--- src/rtl/vector_sweep_controller_pkg.sv ---
// vsc_pkg: shared state encoding and record type for the vector sweep controller (rev 1.0)
`default_nettype none

package vsc_pkg;

  localparam int MAX_WIDTH = 16;

  typedef enum logic [2:0] {
    IDLE    = 3'd0,
    DUT_RST = 3'd1,
    SETTLE  = 3'd2,
    EMIT    = 3'd3,
    FIN     = 3'd4
  } vsc_state_t;

  typedef struct packed {
    logic [MAX_WIDTH-1:0] vector;
    logic [MAX_WIDTH-1:0] response;
  } vsc_record_t;

endpackage

`default_nettype wire

--- src/rtl/vector_sweep_controller_if.sv ---
// vector_sweep_controller_if: valid/ready record stream towards the result logger (rev 1.0)
`default_nettype none

interface vector_sweep_controller_if #(
  parameter int N_WIDTH   = 2,
  parameter int OUT_WIDTH = 1
);

  logic                 rec_valid;
  logic                 rec_ready;
  logic [N_WIDTH-1:0]   rec_vector;
  logic [OUT_WIDTH-1:0] rec_response;
  logic                 rec_last;

  modport master (
    output rec_valid, rec_vector, rec_response, rec_last,
    input  rec_ready
  );

  modport slave (
    input  rec_valid, rec_vector, rec_response, rec_last,
    output rec_ready
  );

endinterface

`default_nettype wire

--- src/rtl/vector_sweep_controller_cycle_timer.sv ---
// vsc_cycle_timer: loadable down-counter; expire is high while the count sits at zero (rev 1.0)
`default_nettype none

module vsc_cycle_timer #(
  parameter int WIDTH = 1
) (
  input  logic             clk,
  input  logic             reset,
  input  logic             load,
  input  logic [WIDTH-1:0] load_value,
  output logic             expire
);

  logic [WIDTH-1:0] count;

  always_ff @(posedge clk) begin
    if (!reset) begin
      count <= '0;
    end else if (load) begin
      count <= load_value;
    end else if (count != '0) begin
      count <= count - WIDTH'(1);
    end
  end

  assign expire = (count == '0);

endmodule

`default_nettype wire

--- src/rtl/vector_sweep_controller.sv ---
// vector_sweep_controller: resets a benchmark DUT, sweeps all input vectors and streams {vector,response} records (rev 1.0)
`default_nettype none

module vector_sweep_controller
  import vsc_pkg::*;
#(
  parameter int N_WIDTH        = 2,
  parameter int OUT_WIDTH      = 1,
  parameter int SETTLE_CYCLES  = 1,
  parameter int DUT_RST_CYCLES = 1
) (
  input  logic                      CK,
  input  logic                      reset,
  input  logic                      start,
  input  logic                      abort,
  output logic                      busy,
  output logic                      done,
  output logic                      aborted,
  output logic                      dut_reset,
  output logic [N_WIDTH-1:0]        dut_n,
  input  logic [OUT_WIDTH-1:0]      dut_out,
  vector_sweep_controller_if.master rec
);

  localparam int TIMER_MAX   = (SETTLE_CYCLES > DUT_RST_CYCLES) ? SETTLE_CYCLES : DUT_RST_CYCLES;
  localparam int TIMER_WIDTH = $clog2(TIMER_MAX + 1);
  localparam logic [N_WIDTH-1:0] LAST_VEC = '1;

  vsc_state_t           state;
  vsc_state_t           state_next;
  logic [N_WIDTH-1:0]   vec;
  logic [N_WIDTH-1:0]   vec_rev;
  logic [N_WIDTH-1:0]   rec_vector_q;
  logic [OUT_WIDTH-1:0] rec_response_q;
  logic                 aborted_q;
  logic                 active;
  logic                 timer_load;
  logic [TIMER_WIDTH-1:0] timer_value;
  logic                 expire;

  assign active = (state == DUT_RST) || (state == SETTLE) || (state == EMIT);

  // The timer is reloaded on every entry into a timed state, so one counter serves both.
  assign timer_load  = (state_next != state) && ((state_next == DUT_RST) || (state_next == SETTLE));
  assign timer_value = (state_next == DUT_RST) ? TIMER_WIDTH'(DUT_RST_CYCLES - 1)
                                               : TIMER_WIDTH'(SETTLE_CYCLES - 1);

  vsc_cycle_timer #(
    .WIDTH (TIMER_WIDTH)
  ) u_timer (
    .clk        (CK),
    .reset      (reset),
    .load       (timer_load),
    .load_value (timer_value),
    .expire     (expire)
  );

  always_ff @(posedge CK) begin
    if (!reset) begin
      state <= IDLE;
    end else begin
      state <= state_next;
    end
  end

  always_comb begin
    state_next = state;
    case (state)
      IDLE:    if (start) state_next = DUT_RST;
      DUT_RST: if (abort) state_next = FIN; else if (expire) state_next = SETTLE;
      SETTLE:  if (abort) state_next = FIN; else if (expire) state_next = EMIT;
      EMIT: begin
        if (abort) begin
          state_next = FIN;
        end else if (rec.rec_ready) begin
          state_next = (vec == LAST_VEC) ? FIN : SETTLE;
        end
      end
      FIN:     state_next = IDLE;
      default: state_next = IDLE;
    endcase
  end

  always_ff @(posedge CK) begin
    if (!reset) begin
      vec            <= '0;
      rec_vector_q   <= '0;
      rec_response_q <= '0;
      aborted_q      <= 1'b0;
    end else begin
      if (state == IDLE && start) begin
        vec       <= '0;
        aborted_q <= 1'b0;
      end
      if (active && abort) begin
        aborted_q <= 1'b1;
      end
      if (state == SETTLE && expire && !abort) begin
        rec_vector_q   <= vec;
        rec_response_q <= dut_out;
      end
      // Terminal compare stops the sweep before vec could wrap back to zero.
      if (state == EMIT && !abort && rec.rec_ready && vec != LAST_VEC) begin
        vec <= vec + N_WIDTH'(1);
      end
    end
  end

  // dut_n[0] carries the MSB of the sweep count.
  always_comb begin
    vec_rev = '0;
    for (int i = 0; i < N_WIDTH; i++) begin
      vec_rev[i] = vec[N_WIDTH-1-i];
    end
  end

  always_comb begin
    busy          = (state != IDLE);
    done          = (state == FIN);
    aborted       = (state == FIN) && aborted_q;
    dut_reset     = (state == DUT_RST);
    rec.rec_valid = (state == EMIT);
    dut_n         = '0;
    if (state == SETTLE || state == EMIT || state == FIN) begin
      dut_n = vec_rev;
    end
  end

  assign rec.rec_vector   = rec_vector_q;
  assign rec.rec_response = rec_response_q;
  assign rec.rec_last     = (state == EMIT) && (rec_vector_q == LAST_VEC);

endmodule

`default_nettype wire
--- src/flat_wrapper.sv ---
// flat-port wrapper written by rule: the top's interface ports become plain ports
module vector_sweep_controller_flat import vsc_pkg::*;
#(
  parameter int N_WIDTH        = 2,
  parameter int OUT_WIDTH      = 1,
  parameter int SETTLE_CYCLES  = 1,
  parameter int DUT_RST_CYCLES = 1
)
  (CK, reset, start, abort, busy, done, aborted, dut_reset, dut_n, dut_out, rec_rec_valid, rec_rec_vector, rec_rec_response, rec_rec_last, rec_rec_ready);
  vector_sweep_controller_if #(.N_WIDTH(N_WIDTH), .OUT_WIDTH(OUT_WIDTH)) rec_i ();
  input  logic CK;
  input  logic reset;
  input  logic start;
  input  logic abort;
  output logic busy;
  output logic done;
  output logic aborted;
  output logic dut_reset;
  output logic [N_WIDTH-1:0] dut_n;
  input  logic [OUT_WIDTH-1:0] dut_out;
  output wire logic [$bits(rec_i.rec_valid)-1:0] rec_rec_valid;
  output wire logic [$bits(rec_i.rec_vector)-1:0] rec_rec_vector;
  output wire logic [$bits(rec_i.rec_response)-1:0] rec_rec_response;
  output wire logic [$bits(rec_i.rec_last)-1:0] rec_rec_last;
  input wire logic [$bits(rec_i.rec_ready)-1:0] rec_rec_ready;
  assign rec_rec_valid = rec_i.rec_valid;
  assign rec_rec_vector = rec_i.rec_vector;
  assign rec_rec_response = rec_i.rec_response;
  assign rec_rec_last = rec_i.rec_last;
  assign rec_i.rec_ready = rec_rec_ready;
  vector_sweep_controller #(.N_WIDTH(N_WIDTH), .OUT_WIDTH(OUT_WIDTH), .SETTLE_CYCLES(SETTLE_CYCLES), .DUT_RST_CYCLES(DUT_RST_CYCLES)) u_core (.CK(CK), .reset(reset), .start(start), .abort(abort), .busy(busy), .done(done), .aborted(aborted), .dut_reset(dut_reset), .dut_n(dut_n), .dut_out(dut_out), .rec(rec_i));
endmodule
--- config.mk ---
export PLATFORM = ihp-sg13g2
export DESIGN_NAME = vector_sweep_controller_flat
export DESIGN_NICKNAME = d
export VERILOG_FILES = /design/src/rtl/vector_sweep_controller_pkg.sv /design/src/rtl/vector_sweep_controller_if.sv /design/src/rtl/vector_sweep_controller_cycle_timer.sv /design/src/rtl/vector_sweep_controller.sv /design/src/flat_wrapper.sv
export SDC_FILE = /design/constraint.sdc
export NUM_CORES = 1
export LEC_CHECK = 0
export ABC_CLOCK_PERIOD_IN_PS = 800
export BUFFER_PORTS_ARGS = -buffer_cell sg13g2_buf_1
export CAP_MARGIN = 20
export CORE_AREA = 24 24 87 90
export CTS_CLUSTER_DIAMETER = 30
export DETAILED_ROUTE_END_ITERATION = 12
export DIE_AREA = 0 0 111 114
export SLEW_MARGIN = 20
export SYNTH_ARGS = -nofsm -noshare
export SYNTH_HDL_FRONTEND = slang
export SYNTH_SLANG_ARGS = --single-unit
--- constraint.sdc ---
create_clock -name CK -period 0.8 [get_ports CK]
set_input_delay 0.08 -clock CK [delete_from_list [all_inputs] [get_ports CK]]
set_output_delay 0.08 -clock CK [all_outputs]
set_load 0.1 [all_outputs]
==> impl_metrics.prom <==
# TYPE chip_impl_metric gauge
chip_impl_metric{name="instance_count_after_placement_with_tap_cells_included",unit=""} 113
chip_impl_metric{name="final_critical_path_required_period",unit="ps"} 950
chip_impl_metric{name="combined_area_of_the_multi_input_logic_cells",unit="um^2"} 591
chip_impl_metric{name="p_per_area",unit="nW/um^2"} 581
chip_impl_metric{name="power.static_leakage",unit="nW"} 138
chip_impl_metric{name="avgSynthCellArea",unit="um^2"} 14.7
chip_impl_metric{name="hold-worst-slack",unit="ps"} 81.9
chip_impl_info{name="result_of_the_run",value="finished with violations"} 1
chip_impl_metric{name="pin_count_of_the_biggest_net_entering_global_routing",unit=""} 7
chip_impl_metric{name="vias",unit=""} 621
chip_impl_metric{name="io_buffer_count",unit=""} 16
chip_impl_metric{name="ioPinCount",unit=""} 17
chip_impl_info{name="critical_path.startpoint",value="u_core.state[1]"} 1
chip_impl_metric{name="worst-path-max-fanout",unit=""} 4
chip_impl_info{name="hold-path-endpoint",value="u_core.rec.rec_response"} 1
chip_impl_metric{name="hold_depth",unit=""} 3
chip_impl_metric{name="worst_skew_pair.late_latency",unit="ps"} 160
chip_impl_metric{name="p_seq_frac",unit=""} 0.641
chip_impl_metric{name="post_synthesis_cell_area",unit="um^2"} 1070
chip_impl_metric{name="via_per_inst",unit=""} 4.97
chip_impl_info{name="timing.hold.worst.start",value="dut_out"} 1
chip_impl_metric{name="synthDistinctLibCells",unit=""} 23
chip_impl_metric{name="routed_wire_length_per_instance",unit="um"} 21.6
chip_impl_info{name="slowest_stage",value="dfrbpq_2"} 1
chip_impl_metric{name="post-route-cell-area",unit="um^2"} 1870
chip_impl_info{name="mostFrequentLayoutCells",value="buf_1 (17), buf_2 (11), tiehi (10)"} 1
chip_impl_metric{name="cts_made_buffers",unit=""} 3
chip_impl_metric{name="antenna-diode-count",unit=""} 0
chip_impl_metric{name="finClkSkew",unit="ps"} 0.942
chip_impl_metric{name="drt.antenna.violating_nets",unit=""} 0
chip_impl_info{name="cts_root_buf",value="buf_2"} 1
chip_impl_metric{name="post_synth_inst_count",unit=""} 73
chip_impl_metric{name="drv.max_cap_violation_count",unit=""} 0
chip_impl_info{name="setup.worst_path.start_class",value="register"} 1
chip_impl_metric{name="synth_largest_type_area_fraction",unit=""} 0.457
chip_impl_metric{name="dp_hpwl",unit="um"} 2040
chip_impl_metric{name="switching_share_of_power",unit=""} 0.207
chip_impl_metric{name="rr_worst_depth",unit=""} 7
chip_impl_metric{name="cp.arrival",unit="ps"} 870
chip_impl_metric{name="wirelength_metal2",unit="um"} 1360
chip_impl_info{name="synth.top_cells.by_area",value="dfrbpq_1 (46%), nor2_1 (5.4%), a21oi_1 (5.1%)"} 1
chip_impl_metric{name="power.clock.fraction",unit=""} 0.178
chip_impl_metric{name="worst_path_largest_cell_delay",unit="ps"} 220
chip_impl_metric{name="areaGrowthSynthToFinish",unit="%"} 74.1
chip_impl_info{name="critical_path_class",value="register to output pin"} 1
chip_impl_metric{name="irDropWorstVdd",unit="uV"} 3620
chip_impl_metric{name="clk_pin_slew_worst_paths",unit="ps"} 60
chip_impl_metric{name="first_iter_violations",unit=""} 48
chip_impl_metric{name="filler_cell_count",unit=""} 227
chip_impl_info{name="cp_cell_sequence",value="nor2_2 > and2_2 > a21o_1 > and2_2 > buf_16"} 1
chip_impl_info{name="rsz0062_at_grt",value="yes"} 1
chip_impl_metric{name="core-area",unit="um^2"} 3800
chip_impl_metric{name="timing.max_slew.rel_slack",unit=""} 0.948
chip_impl_metric{name="critPathRequiredTime",unit="ps"} 720
chip_impl_info{name="post-synth-top-area-cell",value="dfrbpq_1"} 1
chip_impl_info{name="worst_path_most_repeated_cell",value="and2_2"} 1
chip_impl_metric{name="finalNonFillerCells",unit=""} 125
chip_impl_metric{name="timing.fmax",unit="MHz"} 1050
chip_impl_metric{name="yosysWarningCount",unit=""} 1
chip_impl_metric{name="fanout_violations",unit=""} 0
chip_impl_metric{name="metal4WireLength",unit="um"} 82
chip_impl_metric{name="h-tree-depth",unit=""} 1
chip_impl_metric{name="die_area",unit="um^2"} 12700
chip_impl_metric{name="number_of_clock_sinks_seen_by_cts",unit=""} 10
chip_impl_metric{name="fp.dieH",unit="um"} 114
chip_impl_metric{name="global_route_wire_length_before_repair",unit="um"} 4240
chip_impl_metric{name="place.gp.congestion",unit=""} 0.526
chip_impl_info{name="violations",value="setup timing"} 1
chip_impl_info{name="worst_r2r_startpoint",value="u_core.state[0]"} 1
chip_impl_info{name="worstSetupEndpointType",value="output pin"} 1
chip_impl_metric{name="wl_metal3",unit="um"} 1260
chip_impl_metric{name="cts_hold_repair.buffers",unit=""} 0
chip_impl_metric{name="effective_utilization_at_floorplan",unit=""} 0.282
chip_impl_metric{name="nets",unit=""} 132
chip_impl_info{name="layout.cells.most_common",value="buf_1"} 1
chip_impl_info{name="yosys_most_used_dff",value="dfrbpq_1"} 1
chip_impl_metric{name="measured_slew_at_the_worst_slew_check_pin",unit="ps"} 129
chip_impl_metric{name="hold_viol",unit=""} 0
chip_impl_metric{name="setup_violations",unit=""} 14
chip_impl_metric{name="die_width",unit="um"} 111
chip_impl_metric{name="clock_path_buffers",unit=""} 2
chip_impl_info{name="cts_tree",value="built"} 1
chip_impl_metric{name="overflow",unit=""} 0
chip_impl_metric{name="gr-usage-all-layers",unit=""} 0.0315
chip_impl_metric{name="drtPass1Iterations",unit=""} 4
chip_impl_metric{name="layout.area.seq",unit="um^2"} 495
chip_impl_metric{name="layout_setup_ws",unit="ps"} -150
chip_impl_info{name="worstHoldPathType",value="primary input to register"} 1
chip_impl_metric{name="totalWireLength",unit="um"} 2700
chip_impl_metric{name="period_share",unit=""} 1.19
chip_impl_metric{name="ff2ff_setup_slack",unit="ps"} -100
chip_impl_metric{name="nWellTaps",unit=""} 0
chip_impl_metric{name="power.combinational.fraction",unit=""} 0.181
chip_impl_metric{name="row_count",unit=""} 16
chip_impl_info{name="crit-reg2reg-capture",value="u_core.rec.rec_vector[1]"} 1
chip_impl_metric{name="synth_seq_area_share",unit=""} 0.457
chip_impl_metric{name="switchingPower",unit="mW"} 0.225
chip_impl_metric{name="post_route_cells_drive_above_1_share",unit=""} 0.440
chip_impl_metric{name="antenna_violations_before_repair",unit=""} 0
chip_impl_metric{name="drc",unit=""} 0
chip_impl_metric{name="p_int",unit="mW"} 0.860
chip_impl_metric{name="final-max-slew-violation-count",unit=""} 0
chip_impl_metric{name="dpl_cell_area",unit="um^2"} 1520
chip_impl_metric{name="grt_pass1_vias",unit=""} 662
chip_impl_metric{name="ys_ff_latch",unit=""} 10
how the worst max path moves through the flow:
| stage | slack [ps] | end |
|---|---|---|
| after global placement | -20 | u_core.state[0] |
| after global routing | -210 | dut_n[0] |
| after detailed placement | -50 | u_core.rec.rec_vector[0] |
| final | -150 | dut_n[0] |
| after CTS | -160 | dut_n[0] |
| after floorplan | -410 | rec_rec_last |
timing repair:
| item | 4_1_cts | 5_1_grt |
|---|---|---|
| pin swaps | 11 | 7 |
| gates resized for setup | 23 | 13 |
| endpoints found under the setup margin | 14 | 16 |
| setup buffers | 7 | 4 |
power groups by stage:
stage	Sequential, mW	Combinational (mW)	Clock (mW)
2_1_floorplan	0.706	0.0886	0
3_3_place_gp	0.705	0.150	0
5_1_grt	0.695	0.210	0.223
6_report	0.695	0.197	0.193
3_5_place_dp	0.706	0.152	0
4_1_cts	0.694	0.177	0.203
layer usage:
layer   vias up  GRT usage  share of wire
Metal2      256     0.0794           0.50
Metal1      344          -              -
Metal3       21     0.0503           0.47
Metal5        -          0              0
Metal4        0          0          0.030
registers in the layout, summed over array words and instances, names as in the netlist:
register,count
u_core.u_timer.count,1
u_core.state,3
u_core.rec.rec_vector,2
u_core.aborted_q,1
u_core.rec.rec_response,1
u_core.vec,2
synth_stat cells (3+ instances only):
library cell  instances
nor2b_1               3
nand2b_1              6
and2_1                5
a21oi_1               6
nor2_1                8
nand3_1               5
inv_1                 6
o21ai_1               6
nand2_1               5
dfrbpq_1             10
area by class of cell:
cell class                 count  share of cell area
clock buffer                   4              0.0185
timing repair buffer          40               0.335
multi-input combinational     54               0.317
inverter                       6              0.0214
tie                           11              0.0428
sequential                    10               0.265
metrics by stage:
stage               setup TNS (ps)  utilization  setup slack (ps)  power [mW]
floorplan                    -1570            -              -406       0.795
global placement             -87.4        0.399             -24.3       0.855
detailed placement            -215        0.399             -52.5       0.857
CTS                          -1040        0.471              -156        1.07
global route                 -2120        0.491              -210        1.13
finish                       -1330        0.491              -150        1.08
logic make-up after synthesis:
group | after synthesis | synth area share
DFF | 10 | 0.457
AOI/OAI and AO/OA | 15 | 0.137
buffers and inverters | 7 | 0.0525
other | 2 | 0.0135
and+or+nand+nor | 39 | 0.340
worst max-delay path, delay by kind of cell (launching register included):
family	cells	cell delay [ps]
flops	1	220
compound gates	1	80
buf+inv	1	90
simple gates	3	310
No activity file was read; power rests on OpenSTA's default activity.
